===== src/rtl/craft_pkg.sv =====
// craft_pkg -- shared constants and helpers for the CRAFT decryption core.
//
// Nibble ordering: nibble 0 is bits [63:60], nibble 15 is bits [3:0].
// Contents: FSM state enum, S-box, PN permutation and its inverse, tweak
// permutation Q, the 32-entry round-constant table, and the per-layer helper
// functions (SubCells, PN, PN inverse, Q, MixColumns, AddRoundConstant).
package craft_pkg;

  typedef enum logic [1:0] {
    ST_IDLE = 2'd0,
    ST_RUN  = 2'd1,
    ST_DONE = 2'd2
  } state_e;

  localparam int NIBBLES = 16;

  // First inverse round applied after the accept step, and the last one.
  localparam logic [4:0] ROUND_FIRST = 5'd30;
  localparam logic [4:0] ROUND_LAST  = 5'd0;

  // S-box is an involution, so the same table serves both directions.
  localparam logic [3:0] SBOX [NIBBLES] = '{
    4'hC, 4'hA, 4'hD, 4'h3, 4'hE, 4'hB, 4'hF, 4'h7,
    4'h8, 4'h9, 4'h1, 4'h5, 4'h0, 4'h2, 4'h4, 4'h6
  };

  // PN: out[P(i)] = in[i].
  localparam logic [3:0] PERM_P [NIBBLES] = '{
    4'd15, 4'd12, 4'd13, 4'd14, 4'd10, 4'd9, 4'd8, 4'd11,
    4'd6,  4'd5,  4'd4,  4'd7,  4'd1,  4'd2, 4'd3, 4'd0
  };

  // Inverse of P (P happens to be its own inverse; kept explicit for clarity).
  localparam logic [3:0] PERM_PINV [NIBBLES] = '{
    4'd15, 4'd12, 4'd13, 4'd14, 4'd10, 4'd9, 4'd8, 4'd11,
    4'd6,  4'd5,  4'd4,  4'd7,  4'd1,  4'd2, 4'd3, 4'd0
  };

  // Tweak permutation: Q(T)[i] = T[Q(i)].
  localparam logic [3:0] PERM_Q [NIBBLES] = '{
    4'd12, 4'd10, 4'd15, 4'd5, 4'd14, 4'd8, 4'd9, 4'd2,
    4'd11, 4'd3,  4'd7,  4'd4, 4'd6,  4'd0, 4'd1, 4'd13
  };

  // RC_i = {a_i, 1'b0, b_i}, indexed by round number.
  localparam logic [7:0] RC_TABLE [32] = '{
    8'h11, 8'h84, 8'h42, 8'h25, 8'h96, 8'hC7, 8'h63, 8'hB1,
    8'h54, 8'hA2, 8'hD5, 8'hE6, 8'hF7, 8'h73, 8'h31, 8'h14,
    8'h82, 8'h45, 8'h26, 8'h97, 8'hC3, 8'h61, 8'hB4, 8'h52,
    8'hA5, 8'hD6, 8'hE7, 8'hF3, 8'h71, 8'h34, 8'h12, 8'h85
  };

  function automatic logic [3:0] get_nib(input logic [63:0] x, input int i);
    return x[63 - 4*i -: 4];
  endfunction

  function automatic logic [63:0] sub_cells(input logic [63:0] x);
    logic [63:0] res;
    res = '0;
    for (int i = 0; i < NIBBLES; i++) begin
      res[63 - 4*i -: 4] = SBOX[get_nib(x, i)];
    end
    return res;
  endfunction

  function automatic logic [63:0] pn(input logic [63:0] x);
    logic [63:0] res;
    res = '0;
    for (int i = 0; i < NIBBLES; i++) begin
      res[63 - 4*int'(PERM_P[i]) -: 4] = get_nib(x, i);
    end
    return res;
  endfunction

  // Undo PN: the nibble at position j returns to position Pinv(j).
  function automatic logic [63:0] pn_inv(input logic [63:0] x);
    logic [63:0] res;
    res = '0;
    for (int i = 0; i < NIBBLES; i++) begin
      res[63 - 4*int'(PERM_PINV[i]) -: 4] = get_nib(x, i);
    end
    return res;
  endfunction

  function automatic logic [63:0] q_perm(input logic [63:0] x);
    logic [63:0] res;
    res = '0;
    for (int i = 0; i < NIBBLES; i++) begin
      res[63 - 4*i -: 4] = get_nib(x, int'(PERM_Q[i]));
    end
    return res;
  endfunction

  // Rows of four nibbles; R0 ^= R2 ^ R3, R1 ^= R3. Self-inverse.
  function automatic logic [63:0] mix_columns(input logic [63:0] x);
    logic [15:0] r0, r1, r2, r3;
    r0 = x[63:48];
    r1 = x[47:32];
    r2 = x[31:16];
    r3 = x[15:0];
    return {r0 ^ r2 ^ r3, r1 ^ r3, r2, r3};
  endfunction

  // rc[7:4] lands in nibble 4, rc[3:0] in nibble 5 (bits [47:40]).
  function automatic logic [63:0] add_rc(input logic [63:0] x, input logic [7:0] rc);
    return x ^ {16'h0000, rc, 40'h00_0000_0000};
  endfunction

  // Step both constant LFSRs one round backwards.
  function automatic logic [7:0] rc_back(input logic [7:0] rc);
    logic [3:0] a;
    logic [2:0] b;
    a = rc[7:4];
    b = rc[2:0];
    return {a[2:0], a[3] ^ a[0], 1'b0, b[1:0], b[2] ^ b[0]};
  endfunction

endpackage


===== src/rtl/craft_decrypt_inv_round.sv =====
// craft_inv_round -- one combinational CRAFT inverse round.
//
// dout = MC( PN^-1( S(din) ) ^ tk ^ ARC(rc) )
//
// Ports:
//   din   in  64  round input state
//   tk    in  64  tweakey for this round
//   rc    in  8   round constant {a, 0, b}
//   dout  out 64  round output state
module craft_inv_round
  import craft_pkg::*;
(
  input  logic [63:0] din,
  input  logic [63:0] tk,
  input  logic [7:0]  rc,
  output logic [63:0] dout
);

  logic [63:0] unsub;
  logic [63:0] unperm;
  logic [63:0] keyed;

  assign unsub  = sub_cells(din);
  assign unperm = pn_inv(unsub);
  assign keyed  = add_rc(unperm ^ tk, rc);
  assign dout   = mix_columns(keyed);

endmodule


===== src/rtl/craft_decrypt.sv =====
// craft_decrypt -- iterative CRAFT block decryption, one inverse round per
// enabled clock.
//
// Ports:
//   CLK        in   1    clock, rising edge
//   RST        in   1    asynchronous reset, active low
//   CE         in   1    clock enable; low freezes every register
//   in_valid   in   1    ct/key/tweak valid
//   in_ready   out  1    high in IDLE
//   ct         in   64   ciphertext (nibble 0 = bits [63:60])
//   key        in   128  K0 = key[127:64], K1 = key[63:0]
//   tweak      in   64   tweak T
//   out_valid  out  1    pt valid
//   out_ready  in   1    consumer accepts pt
//   pt         out  64   plaintext, held until the next block completes
//
// Build option CRAFT_DEC_RC_ROM_EN: when defined, round constants are read from
// the package table indexed by the round counter; otherwise an 8-bit register
// is loaded at accept and stepped with the backward LFSR every round.
//
// state   | meaning
// --------+-------------------------------------------------------------
// IDLE    | waiting for in_valid; tweakeys and first state loaded on accept
// RUN     | one inverse round per CE cycle, r counts 30 down to 0
// DONE    | pt valid; leaves on out_ready && CE
module craft_decrypt
  import craft_pkg::*;
(
  input  logic         CLK,
  input  logic         RST,
  input  logic         CE,
  input  logic         in_valid,
  output logic         in_ready,
  input  logic [63:0]  ct,
  input  logic [127:0] key,
  input  logic [63:0]  tweak,
  output logic         out_valid,
  input  logic         out_ready,
  output logic [63:0]  pt
);

  state_e           state_q, state_d;
  logic [63:0]      blk_q, blk_d;
  logic [3:0][63:0] tk_q, tk_d;
  logic [4:0]       r_q, r_d;
  logic [63:0]      pt_q, pt_d;

  logic [63:0]      tw_perm;
  logic [3:0][63:0] tk_new;
  logic [63:0]      tk_sel;
  logic [7:0]       rc_cur;
  logic [63:0]      round_out;
  logic             accept;

  // TK0 = K0^T, TK1 = K1^T, TK2 = K0^Q(T), TK3 = K1^Q(T); index 0 is TK0.
  assign tw_perm = q_perm(tweak);
  assign tk_new  = {key[63:0]   ^ tw_perm,
                    key[127:64] ^ tw_perm,
                    key[63:0]   ^ tweak,
                    key[127:64] ^ tweak};

  assign accept = (state_q == ST_IDLE) && in_valid && CE;
  assign tk_sel = tk_q[r_q[1:0]];

`ifdef CRAFT_DEC_RC_ROM_EN
  assign rc_cur = RC_TABLE[r_q];
`else
  logic [7:0] rc_q, rc_d;

  always_comb begin
    rc_d = rc_q;
    if (accept) begin
      rc_d = RC_TABLE[ROUND_FIRST];
    end else if ((state_q == ST_RUN) && CE) begin
      rc_d = rc_back(rc_q);
    end
  end

  always_ff @(posedge CLK or negedge RST) begin
    if (!RST) begin
      rc_q <= '0;
    end else begin
      rc_q <= rc_d;
    end
  end

  assign rc_cur = rc_q;
`endif

  craft_inv_round u_inv_round (
    .din  (blk_q),
    .tk   (tk_sel),
    .rc   (rc_cur),
    .dout (round_out)
  );

  always_comb begin
    state_d   = state_q;
    blk_d     = blk_q;
    tk_d      = tk_q;
    r_d       = r_q;
    pt_d      = pt_q;
    in_ready  = 1'b0;
    out_valid = 1'b0;

    case (state_q)
      ST_IDLE: begin
        in_ready = 1'b1;
        if (accept) begin
          // Undo the final (short) encryption round: ATK with TK3, ARC with
          // RC_31, then MC, which is its own inverse.
          blk_d   = mix_columns(add_rc(ct ^ tk_new[3], RC_TABLE[31]));
          tk_d    = tk_new;
          r_d     = ROUND_FIRST;
          state_d = ST_RUN;
        end
      end

      ST_RUN: begin
        if (CE) begin
          blk_d = round_out;
          if (r_q == ROUND_LAST) begin
            pt_d    = round_out;
            state_d = ST_DONE;
          end else begin
            r_d = r_q - 5'd1;
          end
        end
      end

      ST_DONE: begin
        out_valid = 1'b1;
        if (out_ready && CE) begin
          state_d = ST_IDLE;
        end
      end

      default: begin
        state_d = ST_IDLE;
      end
    endcase
  end

  always_ff @(posedge CLK or negedge RST) begin
    if (!RST) begin
      state_q <= ST_IDLE;
      blk_q   <= '0;
      tk_q    <= '0;
      r_q     <= '0;
      pt_q    <= '0;
    end else begin
      state_q <= state_d;
      blk_q   <= blk_d;
      tk_q    <= tk_d;
      r_q     <= r_d;
      pt_q    <= pt_d;
    end
  end

  assign pt = pt_q;

endmodule

===== config.mk =====
export PLATFORM = asap7
export DESIGN_NAME = craft_decrypt
export DESIGN_NICKNAME = d
export VERILOG_FILES = /design/src/rtl/craft_pkg.sv /design/src/rtl/craft_decrypt_inv_round.sv /design/src/rtl/craft_decrypt.sv
export SDC_FILE = /design/constraint.sdc
export NUM_CORES = 1
export LEC_CHECK = 0
export BUFFER_PORTS_ARGS = -buffer_cell BUFx2_ASAP7_75t_R
export CAP_MARGIN = 20
export CORE_MARGIN = 1
export CORE_UTILIZATION = 65
export CORNER = TC
export CTS_BUF_LIST = BUFx16f_ASAP7_75t_R
export DETAILED_ROUTE_END_ITERATION = 8
export PLACE_DENSITY_LB_ADDON = 0.12
export SYNTH_ARGS = -nofsm -noshare
export SYNTH_HDL_FRONTEND = slang
export SYNTH_SLANG_ARGS = --single-unit

===== constraint.sdc =====
# times in ps, capacitances in fF
create_clock -name CLK -period 580 [get_ports CLK]
set_clock_uncertainty 10 [all_clocks]
set_input_delay 29 -clock CLK [delete_from_list [all_inputs] [get_ports CLK]]
set_output_delay 29 -clock CLK [all_outputs]
set_load 0.5 [all_outputs]

==> qor.log, run 1 <==
qor: clock_tree.tritoncts done
qor: sta.setup_repair_after_global_routing_missed_its_margin false
qor: synthesis.syn-instance-count 2587
qor: clock_tree.clockBufferDepth 3
qor: layout.layout.cells.most_common BUFx2_ASAP7_75t_R
qor: floorplan.fp.dieH 26.22 microns
qor: synthesis.synth.area.top_cells DFFASRHQNx1_ASAP7_75t_R (40%), XNOR2x2_ASAP7_75t_R (11%), OA21x2_ASAP7_75t_R (9.7%)
qor: synthesis.ys_types 34
qor: sta.worst_setup_margin 144.2 ps
qor: routing.m4RoutedLength 2.019 mm
qor: routing.drt-m2-wl 3.053 mm
qor: synthesis.post-synth-top-area-cell DFFASRHQNx1_ASAP7_75t_R
qor: power_and_ir_drop.p_leak 310.8 nW
qor: routing.route.vias.total 28.65k
qor: layout.post-route-cell-area 448.2 sq um
qor: run.max_cap_viol_count 0
qor: synthesis.synth.yosys.seq_area_share 0.3957
qor: routing.remaining_drc_errors 0
qor: placed_design.io_buffers 326
qor: floorplan.std_cell_rows 89
qor: clock_tree.worst_skew_pair.late_latency 81 ps
qor: sta.fin_tns_setup 0 ps
qor: routing.wl_m3 4.996 mm
qor: routing.drtAntennaViolNets 0
qor: routing.wire_per_inst 2.823 microns
qor: worst_setup_path.crit_type reg -> reg
qor: grt.grt_remaining_overflow 0
qor: clock_tree.cts.sink_count 398
qor: worst_setup_path.worst_setup_path_end_kind flop
qor: placed_design.place.detailed.hpwl 7.653 mm
qor: synthesis.synth.top_cell.area_share 0.3957
qor: clock_tree.ctsHtreeMaxLevel 1
qor: sta.timing_max_transition_violations_final 19
qor: routing.number_of_drc_markers_in_iteration_0 950
qor: sta.final_period_minus_worst_setup_slack 435.8 ps
qor: floorplan.core 581.3 sq um
qor: routing.vias_per_cell 7.709
qor: clock_tree.clk_root_buffer_cell BUFx16f_ASAP7_75t_R
qor: clock_tree.cts-buffers-inserted 22
qor: placed_design.post_placement_worst_setup_slack 167.2 ps
qor: floorplan.die_area 687.5 sq um
qor: layout.mostFrequentLayoutCells BUFx2_ASAP7_75t_R (635), NAND2x1_ASAP7_75t_R (400), DFFASRHQNx1_ASAP7_75t_R (398), TIEHIx1_ASAP7_75t_R (398), OA21x2_ASAP7_75t_R (362)
qor: sta.report.final.hold_viol_count 0
qor: synthesis.avgSynthCellArea 0.1474 sq um
qor: layout.antennaDiodeCount 0
qor: floorplan.start_util 0.6559
qor: synthesis.synth_cell_area 381.3 sq um
qor: grt.grt_pass1_vias 25.10k
qor: layout.nets 3784
qor: placed_design.detailed_place.area 417.0 sq um
qor: layout.area_delta_synth_final 17.54%
qor: sta.max-slew-margin-rel -0.02412
qor: worst_setup_path.startpoint_type flop
qor: synthesis.count_of_yosys_warnings_during_synthesis 1
qor: sta.fmax 2.295 GHz
qor: worst_setup_path.worst_ep_required_time 629 ps
qor: grt.track_usage 0.1788
qor: layout.post_route_cells_drive_above_1_share 0.4650
qor: floorplan.die_width 26.22 microns
qor: sta.setup_viol_count_final 0
qor: routing.routed_wirelength 10.49 mm
qor: worst_setup_path.reg2reg_setup_slack 144 ps
qor: hold_path.worstHoldPathType in -> reg
qor: routing.detail_route.first_pass.iterations 4
qor: clock_tree.path_clk_slew 19 ps
qor: run_status.violations_in_the_final_reports max-slew violations
qor: run_status.outcome finished with violations
qor: worst_setup_path.worst_ep_arrival 485 ps
qor: power_and_ir_drop.pwr_density_cell 13720 nW/um^2
qor: power_and_ir_drop.ir_worst_vdd 0.005294 V
qor: floorplan.ios 327
qor: worst_setup_path.crit_fanout 64
qor: clock_tree.number_of_post_cts_setup_repair_buffers 0
qor: grt.grt_pass1_wl 15.20 mm
qor: sta.hold-worst-slack 2.601 ps
qor: placed_design.globalplace.congestion 0.6276
qor: sta.post-route-period-util 0.7513
qor: synthesis.synth-seq-cells 398
qor: sta.worstMarginPinSlew 327.7 ps
qor: grt.grt_max_degree 120
==> worst paths after layout <==
path	startpoint	end	depth (start not counted)
setup reg to reg	r_q[0]$_DFFE_PN0P_	blk_q[42]$_DFFE_PN0P_	7
hold reg to reg	r_q[3]$_DFFE_PN0P_	r_q[3]$_DFFE_PN0P_	1
setup / recovery	r_q[0]$_DFFE_PN0P_	blk_q[42]$_DFFE_PN0P_	7
max in group asynchronous	RST	pt[62]$_DFFE_PN0P_	5
hold / removal	tweak[23]	tk_q[87]$_DFFE_PN0P_	3
min in group asynchronous	RST	state_q[0]$_DFFE_PN0P_	5
==> through the flow <==
stage | util | instances | total power, mW
3_3_place_gp | 0.7173 | 3366 | 5.412
6_report | 0.7709 | 3716 | 6.148
4_1_cts | 0.7707 | 3714 | 6.079
2_1_floorplan | - | 2984 | 4.955
3_5_place_dp | 0.7173 | 3366 | 5.469
5_1_grt | 0.7709 | 3716 | 6.288
==> worst max-delay path, stage by stage (launching register included) <==
cell and delay [ps]:
DFFASRHQNx1_ASAP7_75t_R 71, INVx3_ASAP7_75t_R 40, OA211x2_ASAP7_75t_R 90, AO21x1_ASAP7_75t_R 33, XOR2x2_ASAP7_75t_R 51, XNOR2x1_ASAP7_75t_R 30, AO21x1_ASAP7_75t_R 23, OA21x2_ASAP7_75t_R 22
==> layout make-up <==
type,count,area [sq um]
Tie cell,398,17.41
Sequential cell,398,150.9
Fill cell,2719,133.2
Inverter,241,10.57
Timing Repair Buffer,661,49.56
Tap cell,178,5.190
Multi-Input combinational cell,1801,206.2
Clock buffer,23,7.377
Clock inverter,16,1.021
==> timing repair <==
| item | in CTS | in global routing |
|---|---|---|
| endpoints found under the setup margin | 0 | 0 |
| hold buffers | 309 | 2 |
| hold endpoints to repair | 351 | 2 |
==> metal layers <==
metal / vias to the layer above / global-route usage / part of all wire
M1: 9700 / - / -
M2: 15663 / 0.4140 / 0.29
M3: 2962 / 0.3545 / 0.48
M4: 306 / 0.06974 / 0.19
M5: 9 / 0.04122 / 0.037
M6: 6 / 0.001348 / 0.00048
M7: - / 0.002335 / 0.0020
==> logic make-up (layout without fill, tap and decap cells) <==
kind of cell             Yosys count  count (layout)  synth area share
other                              1             398         0.0001147
AO/OA/AOI/OAI                    761             761            0.2037
buffers and inverters            387             941           0.06355
adder cells (fa/ha/maj)           16              16          0.005506
AND/OR/NAND/NOR                  535             535            0.1234
flip-flops                       398             398            0.3957
XOR/XNOR                         489             489            0.2080
==> flip-flops by register name, indices dropped and copies added (netlist names) <==
register and cells:
tk_q 256, blk_q 64, pt 64, rc_cur 7
r_q 5, state_q 2
==> synthesized netlist by cell type (all sizes together) <==
library cell	number
OA211	91
OR2	2
AND2	41
XOR2	175
AND4	2
OR3	8
NOR2	77
TIEHI	1
OA21	362
OAI21	14
AOI22	17
BUF	146
DFFASRHQN	398
INV	241
OAI22	3
AOI21	20
AO22	19
XNOR2	314
AO21	232
NAND2	401
OA22	3
MAJ	16
AND3	4
==> report_power, final <==
group	switching (mW)	internal, mW	leakage [nW]
Sequential	0.314	1.43	72.8
Combinational	1.84	1.99	225
Clock	0.296	0.282	12.7
Total	2.45	3.70	311
(Power assumes the default switching activity.)
==> run 2: changes to the inputs <==
--- a/config.mk
+++ b/config.mk
@@ -8,7 +8,7 @@
 export BUFFER_PORTS_ARGS = -buffer_cell BUFx2_ASAP7_75t_R
 export CAP_MARGIN = 20
 export CORE_MARGIN = 1
-export CORE_UTILIZATION = 65
+export CORE_UTILIZATION = 60
 export CORNER = TC
 export CTS_BUF_LIST = BUFx16f_ASAP7_75t_R
 export DETAILED_ROUTE_END_ITERATION = 8
==> constraint.sdc (replaced) <==
# times in ps, capacitances in fF
create_clock -name CLK -period 440 [get_ports CLK]
set_clock_uncertainty 10 [all_clocks]
set_input_delay 22 -clock CLK [delete_from_list [all_inputs] [get_ports CLK]]
set_output_delay 22 -clock CLK [all_outputs]
set_load 0.5 [all_outputs]
==> qor.log, run 2 (synthesis gave the netlist of run 1 again) <==
qor: layout.post_route_cells_drive_above_1_share 0.4885
qor: layout.area_delta_synth_final 21.55%
qor: sta.timing_max_transition_violations_final 0
qor: clock_tree.path_clk_slew 23 ps
qor: worst_setup_path.crit_type reg -> reg
qor: worst_setup_path.critPathMostFrequentCell BUFx6f_ASAP7_75t_R
qor: sta.hold-worst-slack 0.7670 ps
qor: sta.setup_viol_count_final 0
qor: floorplan.core 631.9 sq um
qor: floorplan.ios 327
qor: worst_setup_path.worst_ep_required_time 490 ps
qor: routing.number_of_drc_markers_in_iteration_0 856
qor: worst_setup_path.worst_setup_path_end_kind flop
qor: grt.grt_pass1_wl 15.95 mm
qor: grt.grt_pass1_vias 25.83k
qor: power_and_ir_drop.ir_worst_vdd 0.006644 V
qor: floorplan.die_width 27.21 microns
qor: clock_tree.ctsHoldBuffers 453
qor: clock_tree.cts.sink_count 398
qor: routing.remaining_drc_errors 0
qor: sta.report.final.hold_viol_count 0
qor: clock_tree.number_of_post_cts_setup_repair_buffers 0
qor: clock_tree.clockBufferDepth 3
qor: power_and_ir_drop.p_leak 328.4 nW
qor: placed_design.place.detailed.hpwl 8.184 mm
qor: run.max_cap_viol_count 0
qor: sta.worstMarginPinSlew 216.7 ps
qor: routing.route.vias.total 29.49k
qor: layout.layout.cells.most_common BUFx2_ASAP7_75t_R
qor: worst_setup_path.critical-path-top-delay-family simple AND/OR/NAND/NOR gates
qor: routing.wire_per_inst 2.826 microns
qor: worst_setup_path.startpoint_type flop
qor: grt.grt_max_degree 93
qor: power_and_ir_drop.pwr_density_cell 17680 nW/um^2
qor: power_and_ir_drop.design_power_total 8.194 mW
qor: floorplan.fp.dieH 27.21 microns
qor: worst_setup_path.worst_ep_arrival 472 ps
qor: placed_design.post_placement_worst_setup_slack 46.40 ps
qor: layout.final_core_util 0.7335
qor: layout.multi_input_comb_area 206.2 sq um
qor: floorplan.start_util 0.6034
qor: clock_tree.clk_root_buffer_cell BUFx16f_ASAP7_75t_R
qor: grt.grt_remaining_overflow 0
qor: run_status.outcome complete, no violations
qor: sta.final_period_minus_worst_setup_slack 422.1 ps
qor: layout.mostFrequentLayoutCells BUFx2_ASAP7_75t_R (777), NAND2x1_ASAP7_75t_R (400), DFFASRHQNx1_ASAP7_75t_R (398), TIEHIx1_ASAP7_75t_R (398), OA21x2_ASAP7_75t_R (362)
qor: floorplan.die_area 740.3 sq um
qor: worst_setup_path.cpMaxStageDelayCell DFFASRHQNx1_ASAP7_75t_R
qor: layout.nets 3946
qor: worst_setup_path.critical_path.max_stage_delay 72 ps
qor: worst_setup_path.cells_traversed_along_the_worst_timing_path BUFx6f, AND4x2, NAND2x2, NOR2x2, BUFx6f, AO21x1, BUFx2
qor: clock_tree.worst_skew_pair.late_latency 82 ps
qor: clock_tree.ctsHtreeMaxLevel 1
qor: layout.fillCellCount 2987
qor: placed_design.globalplace.congestion 0.6213
qor: worst_setup_path.crit_fanout 69
qor: layout.largest_register_ffs 256
qor: clock_tree.cts-buffers-inserted 23
qor: sta.max-slew-margin-rel 0.3227
qor: sta.worst_setup_margin 17.94 ps
qor: routing.detail_route.first_pass.iterations 4
qor: routing.drtAntennaViolNets 0
qor: hold_path.worstHoldPathType in -> reg
qor: clock_tree.tritoncts done
qor: floorplan.std_cell_rows 93
qor: grt.track_usage 0.1785
qor: layout.antennaDiodeCount 0
qor: sta.setup_repair_after_global_routing_missed_its_margin false
qor: sta.fin_tns_setup 0 ps
qor: layout.register_area 150.9 sq um
qor: sta.fmax 2.369 GHz
qor: routing.routed_wirelength 11.11 mm
qor: layout.registers.top_by_ff_count tk_q
qor: routing.vias_per_cell 7.501
qor: sta.post-route-period-util 0.9592
qor: worst_setup_path.path_buf_inv 3
qor: placed_design.io_buffers 326
[run 2: layer usage]
layer | wire [microns] | vias to the layer above | global-route usage | part of all wire
M4 | 2011 | 337 | 0.06538 | 0.18
M7 | 0 | - | 0 | 0
M2 | 3345 | 16180 | 0.4136 | 0.30
M5 | 347 | 4 | 0.03339 | 0.031
M3 | 5406 | 2949 | 0.3651 | 0.49
M6 | 2 | 0 | 0 | 0.00018
M1 | - | 10022 | - | -
[run 2: worst paths after layout]
check / cells after the start / endpoint / slack (ps) / start
max reg2reg: 7 / state_q[1]$_DFFE_PN0P_ / 18 / r_q[0]$_DFFE_PN0P_
max in group asynchronous: 5 / tk_q[24]$_DFFE_PN0P_ / 326 / RST
min reg2reg: 1 / r_q[3]$_DFFE_PN0P_ / 48 / r_q[3]$_DFFE_PN0P_
min in group asynchronous: 5 / tk_q[187]$_DFFE_PN0P_ / 9 / RST
min: 5 / tk_q[242]$_DFFE_PN0P_ / 0.8 / key[50]
max: 7 / state_q[1]$_DFFE_PN0P_ / 18 / r_q[0]$_DFFE_PN0P_
[run 2: final cells by class]
type                       count  share of cell area
multi-input combinational   1801              0.4448
tie                          398             0.03756
timing repair buffer         822              0.1359
inverter                     241             0.02281
clock inverter                16            0.002800
clock buffer                  23             0.01592
sequential                   398              0.3255
tap                          233             0.01466
[run 2: per-stage QoR]
| step | cells | instance area [sq um] |
|---|---|---|
| 2_1_floorplan | 2984 | 398.7 |
| 3_3_place_gp | 3440 | 421.7 |
| 3_5_place_dp | 3440 | 421.7 |
| 4_1_cts | 3932 | 463.5 |
| 5_1_grt | 3932 | 463.5 |
| 6_report | 3932 | 463.5 |
[run 2: worst min-delay path, cell delays in order]
cell and delay (ps):
BUFx2_ASAP7_75t_R 13, BUFx2_ASAP7_75t_R 19, XNOR2x2_ASAP7_75t_R 29, NAND2x1_ASAP7_75t_R 9
OA21x2_ASAP7_75t_R 16
[run 2: report_power, final]
| group | internal (mW) | total [mW] | switching [mW] | leakage (nW) |
|---|---|---|---|---|
| Sequential | 1.88 | 2.30 | 0.416 | 72.8 |
| Combinational | 2.67 | 5.13 | 2.46 | 243 |
| Clock | 0.372 | 0.767 | 0.394 | 12.9 |
